===== src/rtl/baud_generator_os_if.sv =====
// baud_generator_os_if: register write/readback bus between UART decode and the baud generator
interface baud_generator_os_if #(parameter int BUS_W = 8);
  logic             wr_en;
  logic [1:0]       wr_addr;
  logic [BUS_W-1:0] wr_data;
  logic [BUS_W-1:0] rd_data;
  modport master (output wr_en, wr_addr, wr_data, input rd_data);
  modport slave (input wr_en, wr_addr, wr_data, output rd_data);
endinterface


===== src/rtl/baud_generator_os.sv =====
// baud_generator_os: staged-divisor UART oversample/bit tick generator with independent TX and RX channels
module baud_generator_os #(
  parameter int DIV_W       = 16,
  parameter int BUS_W       = 8,
  parameter int OVERSAMPLE  = 16,
  parameter int DEFAULT_DIV = 326
) (
  input  logic                 clk,
  input  logic                 rst_n,
  baud_generator_os_if.slave   bus,
  input  logic                 tx_start,
  input  logic                 rx_start,
  output logic                 tx_sample,
  output logic                 tx_baud,
  output logic                 rx_sample,
  output logic                 rx_baud
);
  localparam int OSW = $clog2(OVERSAMPLE);
  localparam logic [OSW-1:0] OS_TOP = OSW'(OVERSAMPLE - 1);
  localparam logic [OSW-1:0] OS_HALF = OSW'(OVERSAMPLE / 2 - 1);
  localparam logic [DIV_W-1:0] DIV_RST = DIV_W'(DEFAULT_DIV);
  logic [DIV_W-1:0] div_act, div_stg;
  logic [1:0] ctrl, st, smp, bd;
  always_ff @(posedge clk) begin
    if (!rst_n) begin
      div_act <= DIV_RST;
      div_stg <= DIV_RST;
      ctrl    <= 2'b11;
    end else if (bus.wr_en) begin
      if (bus.wr_addr == 2'd0) div_stg[BUS_W-1:0] <= bus.wr_data;
      if (bus.wr_addr == 2'd1) div_stg[DIV_W-1:BUS_W] <= bus.wr_data[DIV_W-BUS_W-1:0];
      if (bus.wr_addr == 2'd2) div_act <= div_stg;
      if (bus.wr_addr == 2'd3) ctrl <= bus.wr_data[1:0];
    end
  end
  always_comb
    bus.rd_data = bus.wr_addr == 2'd0 ? div_act[BUS_W-1:0] :
                  bus.wr_addr == 2'd1 ? BUS_W'(div_act >> BUS_W) :
                  bus.wr_addr == 2'd2 ? div_stg[BUS_W-1:0] : BUS_W'(ctrl);
  assign st = {rx_start, tx_start};
  for (genvar c = 0; c < 2; c++) begin : g_ch
    // RX restarts at half-bit phase so its bit tick lands mid-bit
    localparam logic [OSW-1:0] RLD = (c == 1) ? OS_HALF : OS_TOP;
    logic [DIV_W-1:0] pre;
    logic [OSW-1:0]   os;
    logic             s, b;
    always_ff @(posedge clk) begin
      if (!rst_n || !ctrl[c] || st[c]) begin
        pre <= rst_n ? div_act : DIV_RST;
        os  <= RLD;
        s   <= 1'b0;
        b   <= 1'b0;
      end else if (pre == '0) begin
        pre <= div_act;
        os  <= (os == '0) ? OS_TOP : os - 1'b1;
        s   <= 1'b1;
        b   <= (os == '0);
      end else begin
        pre <= pre - 1'b1;
        s   <= 1'b0;
        b   <= 1'b0;
      end
    end
    assign smp[c] = s;
    assign bd[c] = b;
  end
  assign tx_sample = smp[0];
  assign tx_baud = bd[0];
  assign rx_sample = smp[1];
  assign rx_baud = bd[1];
endmodule

===== src/flat_wrapper.sv =====
// flat-port wrapper written by rule: the top's interface ports become plain ports
module baud_generator_os_flat 
#(
  parameter int DIV_W       = 16,
  parameter int BUS_W       = 8,
  parameter int OVERSAMPLE  = 16,
  parameter int DEFAULT_DIV = 326
)
  (clk, rst_n, tx_start, rx_start, tx_sample, tx_baud, rx_sample, rx_baud, bus_wr_en, bus_wr_addr, bus_wr_data, bus_rd_data);
  baud_generator_os_if #(.BUS_W(BUS_W)) bus_i ();
  input  logic clk;
  input  logic rst_n;
  input  logic tx_start;
  input  logic rx_start;
  output logic tx_sample;
  output logic tx_baud;
  output logic rx_sample;
  output logic rx_baud;
  input wire logic [$bits(bus_i.wr_en)-1:0] bus_wr_en;
  input wire logic [$bits(bus_i.wr_addr)-1:0] bus_wr_addr;
  input wire logic [$bits(bus_i.wr_data)-1:0] bus_wr_data;
  output wire logic [$bits(bus_i.rd_data)-1:0] bus_rd_data;
  assign bus_i.wr_en = bus_wr_en;
  assign bus_i.wr_addr = bus_wr_addr;
  assign bus_i.wr_data = bus_wr_data;
  assign bus_rd_data = bus_i.rd_data;
  baud_generator_os #(.DIV_W(DIV_W), .BUS_W(BUS_W), .OVERSAMPLE(OVERSAMPLE), .DEFAULT_DIV(DEFAULT_DIV)) u_core (.clk(clk), .rst_n(rst_n), .bus(bus_i), .tx_start(tx_start), .rx_start(rx_start), .tx_sample(tx_sample), .tx_baud(tx_baud), .rx_sample(rx_sample), .rx_baud(rx_baud));
endmodule

===== config.mk =====
export PLATFORM = ihp-sg13g2
export DESIGN_NAME = baud_generator_os_flat
export DESIGN_NICKNAME = d
export VERILOG_FILES = /design/src/rtl/baud_generator_os_if.sv /design/src/rtl/baud_generator_os.sv /design/src/flat_wrapper.sv
export SDC_FILE = /design/constraint.sdc
export NUM_CORES = 1
export LEC_CHECK = 0
export BUFFER_PORTS_ARGS = -buffer_cell sg13g2_buf_2
export CORE_ASPECT_RATIO = 0.8
export CORE_UTILIZATION = 50
export CTS_CLUSTER_SIZE = 8
export DETAILED_ROUTE_END_ITERATION = 10
export GPL_TIMING_DRIVEN = 0
export PLACE_DENSITY = 0.7
export SLEW_MARGIN = 20
export SYNTH_ARGS = -nofsm -noshare
export SYNTH_HDL_FRONTEND = slang
export SYNTH_SLANG_ARGS = --single-unit

===== constraint.sdc =====
create_clock -name clk -period 2.3 [get_ports clk]
set_clock_uncertainty 0.15 [all_clocks]
set_input_delay 0.23 -clock clk [delete_from_list [all_inputs] [get_ports clk]]
set_output_delay 0.23 -clock clk [all_outputs]
set_load 0.01 [all_outputs]

==> run metrics, run 1 <==
DRC Markers 0; vias in the first global route about 3600; htree depth 4; average wire per cell in the routed design 23.9 um; layout cell share with drive strength beyond 1 9.09%; Yosys warnings 1; nets around 600; core area around 14000 um2; gr usage total around 8.4%; Final Max Tran Viols 0; Worst Tran Pin Value 0.385 ns; R2R setup slack between 0.4 and 0.5 ns; Max-Cap Viols 0; Vias approximately 3400; Ant. Diodes 0; dpl hpwl ~11000 um; Power Dens Cells between 300 and 400 nW/um2; Final period util slightly above 80%; tapcell count 0; largest net degree at the start of global routing 17; syn avg cell area around 17 um2; final wirelength ~14000 um; failing checks max-fanout violations; 1st-iter DRT viols 301; CTS root buffer buf_4; vias per cell 5.86; setup violators final 0; CTS hold repair buffers 8; fin area between 8000 and 9000 um2; area grow syn2layout 20.3%; fmax approximately 0.52 GHz; ranking of synthesized cells by area dfrbpq_1, nand3_1, nand2_1; final-report hold violation count 0; first-pass GRT wire length 22400 um; CP required 1.92 ns; CP startpoint kind input pin; clock slew at reported path FFs 0.03 ns; post-synth top area cell dfrbpq_1; DIE AREA between 20000 and 25000 um2; status finished with violations; port bufs 24; die width about 170 um; RSZ-0062 raised after global routing no; top cells by count, synth dfrbpq_1, nand2_1, nand3_1; pins over their fanout limit 1; maximum vdd drop 4.34 mV; Die H around 140 um; TritonCTS Buffers 17; clk buf depth 2; crit path max fanout 8; GRT Residual Overflow 0; most common cell in the synthesized netlist dfrbpq_1; GP Congestion approximately 0.5; placed inst area around 8200 um2; number of fill cells 731; clk sinks 78; DR pass1 iterations 5; Initial Util between 50% and 60%; Synth Register Bits 78; Hold Crit Class input pin to flop; register area share after synthesis a little over half; PostCTS Resize Cnt 0; worst-skew pair later-pin latency roughly 0.34 ns; DRT antenna net count 0; CTS tree done; relative slew slack a little over four fifths; main flop type after synthesis dfrbpq_1; min Tclk post-route roughly 1.9 ns; top cell type's share of synthesized area approximately 53%; crit end category primary output; Mapped Area 7270 um2; Setup Buffers After CTS 0; Row Count 28; Crit Path Category input pin to primary output; Data arrival, critical path approximately 1.5 ns; Gate Count Post-Synth about 430; WHS 0.0264 ns; Unique masters post-synth 34; leakage 0.387 uW; num ports 27; setup TNS 0 ns; initial antenna violation count 0
[layout make-up]
| cell class | count | area [um2] | share of cell area (%) |
|---|---|---|---|
| buffer | 28 | 236 | 2.70 |
| tie | 78 | 566 | 6.47 |
| multi-input combinational | 313 | 3140 | 35.9 |
| clock buffer | 17 | 392 | 4.48 |
| sequential | 78 | 3820 | 43.7 |
| timing repair buffer | 55 | 515 | 5.89 |
| inverter | 12 | 65.3 | 0.746 |
| clock inverter | 2 | 10.9 | 0.124 |
[layout by cell type (no fill, tap or decap), types with 2 or more instances in the layout]
master and instances:
and2_1 4, buf_2 25, o21ai_1 31, dfrbpq_1 78, nor3_2 2, buf_4 3, nor2_1 22, nand3b_1 4
nand2b_1 20, mux2_1 4, or2_1 2, nor4_2 4, tiehi 78, a21oi_1 40, dlygate4sd3_1 8, nor2b_1 14
nor3_1 12, or3_1 2, xnor2_1 17, inv_1 14, nand3_1 43, nand2_1 52, buf_8 17, nor4_1 8
mux4_1 2, and3_1 3, a221oi_1 16, buf_1 47, xor2_1 5
[per-stage QoR]
| step | util, % | power [uW] | setup WS [ns] | cells |
|---|---|---|---|---|
| after floorplan | - | 1990 | 0.845 | 509 |
| after global placement | 56.6 | 2040 | 0.603 | 533 |
| after CTS | 61.5 | 2940 | 0.383 | 583 |
| after global routing | 61.5 | 3030 | 0.236 | 583 |
| after detailed placement | 57.8 | 2050 | 0.394 | 556 |
| final | 61.5 | 2920 | 0.394 | 583 |
[metal layers]
layer | GRT usage (%) | wire length [um]
Metal5 | 0 | 108
Metal4 | 0.0965 | 608
Metal3 | 13.2 | 6070
Metal2 | 21.3 | 7170
[state kept, by name, indices dropped and copies added, names as in the netlist]
signal and cells:
u_core.tx_sample 1, u_core.g_ch.os 8, u_core.ctrl 2, u_core.tx_baud 1, u_core.g_ch.pre 32, u_core.rx_sample 1
u_core.rx_baud 1, u_core.div_act 16, u_core.div_stg 16
[path summary, 6_finish.rpt]
kind / from / end / cells after the start
worst max-delay path: bus_wr_addr[0] / bus_rd_data[4] / 9
worst max register to register: u_core.g_ch[0].pre[0] / u_core.g_ch[0].pre[8] / 9
worst min-delay path: bus_wr_en / u_core.div_stg[13] / 4
worst min register to register: u_core.g_ch[1].os[3] / u_core.rx_baud / 1
[cells by family (layout without fill, tap and decap cells)]
logic type                count (synthesis)  after routing  synth area share (%)
AOI/OAI and AO/OA                        89             89                  12.4
xor gates and xnor gates                 22             22                  4.39
buffers and inverters                    40            114                  4.14
DFF                                      78             78                  52.5
muxes                                     6              6                  2.05
other                                     1             78                0.0998
and+or+nand+nor                         196            196                  24.4
[power by group]
part / total (uW) / switching (uW) / internal, uW
clock: 878 / 351 / 527
combinational: 192 / 116 / 76.3
sequential: 1850 / 25.2 / 1830
total: 2920 / 492 / 2430
[critical path: stages]
cell and delay, ns:
buf_2 0.06, buf_1 0.12, buf_1 0.22, nor2b_1 0.27, buf_1 0.16, buf_1 0.20, nand2_1 0.09, o21ai_1 0.06
buf_2 0.12
Note: power is estimated with default switching activity, not from simulation.
==> run 2, diff against run 1 <==
--- a/config.mk
+++ b/config.mk
@@ -5,6 +5,7 @@
 export SDC_FILE = /design/constraint.sdc
 export NUM_CORES = 1
 export LEC_CHECK = 0
+export ABC_AREA = 1
 export BUFFER_PORTS_ARGS = -buffer_cell sg13g2_buf_2
 export CORE_ASPECT_RATIO = 0.8
 export CORE_UTILIZATION = 50
==> constraint.sdc (replaced) <==
create_clock -name clk -period 1.8 [get_ports clk]
set_clock_uncertainty 0.15 [all_clocks]
set_input_delay 0.18 -clock clk [delete_from_list [all_inputs] [get_ports clk]]
set_output_delay 0.18 -clock clk [all_outputs]
set_load 0.01 [all_outputs]
==> run metrics, run 2 <==
Psw approximately 670 uW; Vias approximately 4000; Yosys warnings 1; vias per cell ~5.4; TritonCTS Buffers 17; clk sinks 78; RR Startpoint u_core.g_ch[1].pre[0]; mux contribution to synthesized area 0%; Row Count 28; Crit Path Category flop to flop; most common cell in the synthesized netlist nand2_1; final-report hold violation count 0; Unique masters post-synth 28; WL Metal2 8830 um; main flop type after synthesis dfrbpq_1; register area share after synthesis between 50% and 60%; Die H ~140 um; max reg flops 32; post-synthesis compound-gate area fraction ~13%; R2R setup slack -0.28 ns; Final period util 115%; Worst Reg-to-Reg Cells 14; most common cell after layout, fill and taps aside buf_1; Worst Tran Pin Value ~0.35 ns; pins over their fanout limit 1; syn avg cell area 14.6 um2; Metal3 WL 6900 um; GRT Residual Overflow 0; num ports 27; clk buf depth 2; Layout Cells excl Fill 742; RSZ-0062 raised after global routing yes; simple-gate portion of the synthesized area between 20% and 30%; die width 172 um; ranking of synthesized cells by area dfrbpq_1, nand2_1, o21ai_1; Post-Place Cells 632; leakage about 0.34 uW; initial antenna violation count 0; CTS root buffer buf_4; first-pass GRT wire length ~26000 um; dpl ws -0.990 ns; Synth Register Bits 78; hold path depth 5; maximum vdd drop between 4 and 5 mV; largest family of logic cells by synthesized area simple AND/OR/NAND/NOR gates; port bufs 25; htree depth 4; DRC Markers 0; tapcell count 0; gr usage total 9.30%; Metal4 WL between 800 and 900 um; worst path cell trace nor2_2, nand4_1, buf_2, nor3_2, nand3_1, nor3_2, nand3_1, nor3_2, nand2_2, buf_8, buf_16, buf_16, buf_16, nor4_2; Hold Crit Endpoint u_core.div_act[6]; Gate Count Post-Synth about 510; Seq pwr share approximately three fifths; DRT antenna net count 0; worst reg2reg endpoint u_core.rx_baud; relative slew slack between 80% and 90%; Ant. Diodes 0; nets 745; Initial Util between 50% and 60%; DR pass1 iterations 4; Net Sw Frac between 10% and 20%; dpl hpwl approximately 11000 um; worst-skew pair later-pin latency around 0.34 ns; Mapped Area between 7000 and 8000 um2; DIE AREA 24800 um2; crit path max fanout 8; min Tclk post-route 2.08 ns; post-route setup slack -0.278 ns; xor/xnor share of the synthesized area around 2.3%; CP startpoint kind flop; Final Max Tran Viols 0; Reg with most FFs u_core.g_ch.pre; Data arrival, critical path around 2.1 ns; Max-Cap Viols 0; crit-path max cell delay 0.19 ns; Power Dens Cells a little under 400 nW/um2; Comb power frac 6.7%; P_int 3200 uW; number of fill cells 723; GP Congestion about 0.5; total power a little under 4000 uW; layout cell share with drive strength beyond 1 ~16%; Top Registers u_core.g_ch.pre (32), u_core.div_act (16), u_core.div_stg (16); status finished with violations; post-synth top area cell dfrbpq_1; min-delay src bus_wr_en; top cells by count, synth nand2_1, dfrbpq_1, inv_1; 1st-iter DRT viols ~270; largest net degree at the start of global routing 17; vias in the first global route approximately 4000; area grow syn2layout 33.7%; commonest non-fill, non-tap cells in the layout buf_1, nand2_1, tiehi; Critical Path Slowest Stage Cell dfrbpq_2; failing checks max-fanout violations, negative setup slack; clock group share of total power about a third; clock slew at reported path FFs about 0.04 ns; crit end category flop; CP required around 1.8 ns; Hold Crit Class input pin to flop; fmax about 0.48 GHz; CTS tree done; fin area 10000 um2; placed inst area ~8500 um2; setup violators final 36; average wire per cell in the routed design roughly 22 um; top cell type's share of synthesized area between 50% and 60%; core area 14400 um2; final wirelength around 17000 um
[run 2: cell count changes after synthesis, sizes merged, moves of 8 or more]
cell,previous run,this run
nor2,22,35
inv,12,62
nor3,14,6
nor4,12,2
buf,28,18
o21ai,31,53
a221oi,16,1
nand2,52,115
a22oi,1,11
[run 2: worst max-delay path: cells and delay by family (launching register included)]
kind | cells | cell delay [ns]
buffers and inverters | 5 | 0.42
DFF | 1 | 0.19
and+or+nand+nor | 9 | 1.15
[run 2: repair_timing]
action | CTS | global route
setup buffers | 86 | 33
pin swaps | 20 | 25
setup endpoints to repair | 44 | 48
hold buffers | 9 | 0
hold endpoints to repair | 19 | 0
gates cloned | 0 | 0
gates resized for setup | 41 | 29
[run 2: metal layers]
layer / share of wire [%] / vias to the layer above / global-route usage [%]
Metal1: - / 2089 / -
Metal2: 53 / 1765 / 23.2
Metal3: 42 / 126 / 14.3
Metal4: 5.0 / 2 / 0.601
Metal5: 0.054 / - / 0
[run 2: cell families (layout without fill, tap and decap cells)]
kind of cell	after synthesis	in the layout
AND/OR/NAND/NOR	237	237
XOR/XNOR	12	12
buffers and inverters	80	234
AO/OA/AOI/OAI	103	103
other	1	78
flip-flops	78	78
[run 2: through the flow]
step | hold slack, ns | setup TNS, ns | util, %
floorplan | 0.118 | -2.60 | -
global placement | 0.128 | -16.06 | 57.9
detailed placement | 0.138 | -30.31 | 58.8
CTS | 0.00775 | -5.95 | 68.3
global route | 0.0279 | -9.73 | 69.3
finish | 0.0278 | -5.05 | 69.3
[run 2: final cells by class]
cell class | count | area, um2 | area share (%)
plain buffers | 17 | 216 | 2.16
clock buffers | 29 | 479 | 4.79
clock inverters | 2 | 10.9 | 0.109
inverters | 62 | 359 | 3.59
multi-input cells | 352 | 3240 | 32.4
flip-flops and latches | 78 | 3830 | 38.3
tie cells | 78 | 566 | 5.66
repair buffers | 124 | 1310 | 13.1
[run 2: how the worst max path moves through the flow]
stage                          startpoint  cells past startpoint                     end  slack, ns
global placement    u_core.g_ch[1].pre[0]                     12  u_core.g_ch[1].pre[11]      -0.45
floorplan           u_core.g_ch[0].pre[0]                     12   u_core.g_ch[0].pre[7]      -0.11
global route        u_core.g_ch[1].pre[0]                     15  u_core.g_ch[1].pre[11]      -0.35
finish              u_core.g_ch[1].pre[0]                     14          u_core.rx_baud      -0.28
CTS                 u_core.g_ch[1].pre[1]                     13          u_core.rx_baud      -0.28
detailed placement  u_core.g_ch[1].pre[0]                     14   u_core.g_ch[1].pre[5]      -0.99
[run 2: power groups by stage]
stage                     logic, uW  registers, uW  clock network, uW
after floorplan                 140           2390                  0
after global placement          195           2400                  0
after detailed placement        208           2400                  0
after CTS                       245           2380               1250
after global routing            288           2390               1330
final                           257           2380               1230
==> run 3, diff against run 2 <==
--- a/config.mk
+++ b/config.mk
@@ -5,8 +5,7 @@
 export SDC_FILE = /design/constraint.sdc
 export NUM_CORES = 1
 export LEC_CHECK = 0
-export ABC_AREA = 1
-export BUFFER_PORTS_ARGS = -buffer_cell sg13g2_buf_2
+export BUFFER_PORTS_ARGS = -buffer_cell sg13g2_buf_4
 export CORE_ASPECT_RATIO = 0.8
 export CORE_UTILIZATION = 50
 export CTS_CLUSTER_SIZE = 8
==> run metrics, run 3 (same netlist as run 1, synthesis figures left out) <==
crit path max fanout 8; Ant. Diodes 0; port bufs 24; maximum vdd drop roughly 6.9 mV; crit-path most repeated cell buf_1; Max-Cap Viols 0; Hold Crit Class input pin to flop; num ports 27; commonest non-fill, non-tap cells in the layout dfrbpq_1, tiehi, nand2_1; area grow syn2layout 23.2%; 1st-iter DRT viols approximately 180; fin area between 8000 and 9000 um2; largest net degree at the start of global routing 17; Critical Path Slowest Stage Cell buf_1; die width roughly 170 um; GRT Residual Overflow 0; max reg flops 32; Power Dens Cells between 400 and 500 nW/um2; crit end category primary output; setup violators final 0; status finished with violations; GP Congestion about 0.50; layout cell share with drive strength beyond 1 between 10% and 20%; dpl hpwl 10600 um; CP top delay family buffers and inverters; leakage approximately 0.37 uW; tapcell count 0; setup TNS 0 ns; CTS root buffer buf_4; Critical Path Stages 9; CP startpoint kind input pin; fmax 0.593 GHz; Final Max Tran Viols 0; DRC Markers 0; TritonCTS Buffers 17; clk sinks 78; WP buf/inv 6; clock slew at reported path FFs roughly 0.03 ns; failing checks max-fanout violations; vias in the first global route 3607; DR pass1 iterations 4; worst-skew pair later-pin latency around 0.33 ns; Top Registers u_core.g_ch.pre (32), u_core.div_act (16), u_core.div_stg (16); Metal3 WL 6230 um; initial antenna violation count 0; min Tclk post-route approximately 1.7 ns; RSZ-0062 raised after global routing no; first-pass GRT wire length approximately 23000 um; Vias roughly 3500; Final period util a little over nine tenths; Reg with most FFs u_core.g_ch.pre; WL Metal2 ~7600 um; htree depth 4; number of fill cells 749; Worst Tran Pin Value around 0.39 ns; gr usage total 8.26%; Initial Util about half; hold path depth 5; placed inst area about 8300 um2; worst path cell trace buf_4, buf_1, buf_2, nor2b_2, buf_1, buf_1, nand2_1, o21ai_1, buf_4; Row Count 28; Die H 143 um; nets ~600; crit-path max cell delay 0.20 ns; final wirelength 14100 um; average wire per cell in the routed design between 20 and 25 um; CP required about 1.5 ns; CTS tree done; clk buf depth 2; final-report hold violation count 0; DRT antenna net count 0; Data arrival, critical path 1.36 ns; Crit Path Category input pin to primary output; relative slew slack between 80% and 90%; pins over their fanout limit 1; vias per cell just under 6; Metal4 WL a little under 300 um; core area 14200 um2; R2R setup slack ~0.12 ns; DIE AREA 24300 um2; Worst Reg-to-Reg Cells 9
[run 3: cell type report]
class	count	area (um2)	area share (%)
buffer	28	236	2.63
timing repair buffer	61	709	7.91
inverter	12	65.3	0.729
clock buffer	17	392	4.37
multi-input combinational	313	3160	35.3
sequential	78	3820	42.6
clock inverter	2	10.9	0.121
tie	78	566	6.32
[run 3: final timing paths]
check                                             end                   from
worst max-delay path                   bus_rd_data[5]         bus_wr_addr[0]
worst min-delay path                u_core.div_act[5]         bus_wr_addr[0]
worst max register to register  u_core.g_ch[0].pre[8]  u_core.g_ch[0].pre[1]
worst min register to register         u_core.rx_baud   u_core.g_ch[1].os[3]
[run 3: layer usage]
layer   part of all wire (%)  vias to the layer above  global-route usage [%]
Metal1                     -                     1817                       -
Metal5                  0.27                        -                       0
Metal2                    53                     1631                    20.4
Metal3                    44                       60                    13.5
Metal4                   2.1                        5                       0
[run 3: timing repair]
action	in CTS	in global routing
endpoints found under the setup margin	14	28
setup buffers	0	5
hold endpoints to repair	18	0
resized for setup	3	4
hold buffers	9	0
pin swaps	0	2
cloned	0	0
[run 3: power by group]
group	internal, uW	switching, uW
Clock	672	444
Sequential	2340	33.5
Combinational	109	151
[run 3: per-stage QoR]
step | std cells | total power (uW) | worst slack, ns | hold slack (ns) | utilization, %
6_report | 589 | 3750 | 0.112 | 0.00891 | 63.0
5_1_grt | 589 | 3880 | 0.0150 | 0.0000998 | 63.0
4_1_cts | 584 | 3760 | 0.0283 | 0.000489 | 62.6
3_5_place_dp | 556 | 2630 | -0.0967 | 0.113 | 58.7
3_3_place_gp | 533 | 2610 | 0.165 | 0.111 | 57.5
2_1_floorplan | 509 | 2540 | 0.345 | 0.0998 | -
[run 3: worst register-to-register path, stage by stage (launching register included)]
cell      delay (ns)
dfrbpq_1        0.22
nor4_2          0.19
nand3_1         0.11
buf_4           0.12
nor3_2          0.13
buf_4           0.15
nand2b_1        0.09
buf_8           0.08
buf_2           0.13
mux2_1          0.18
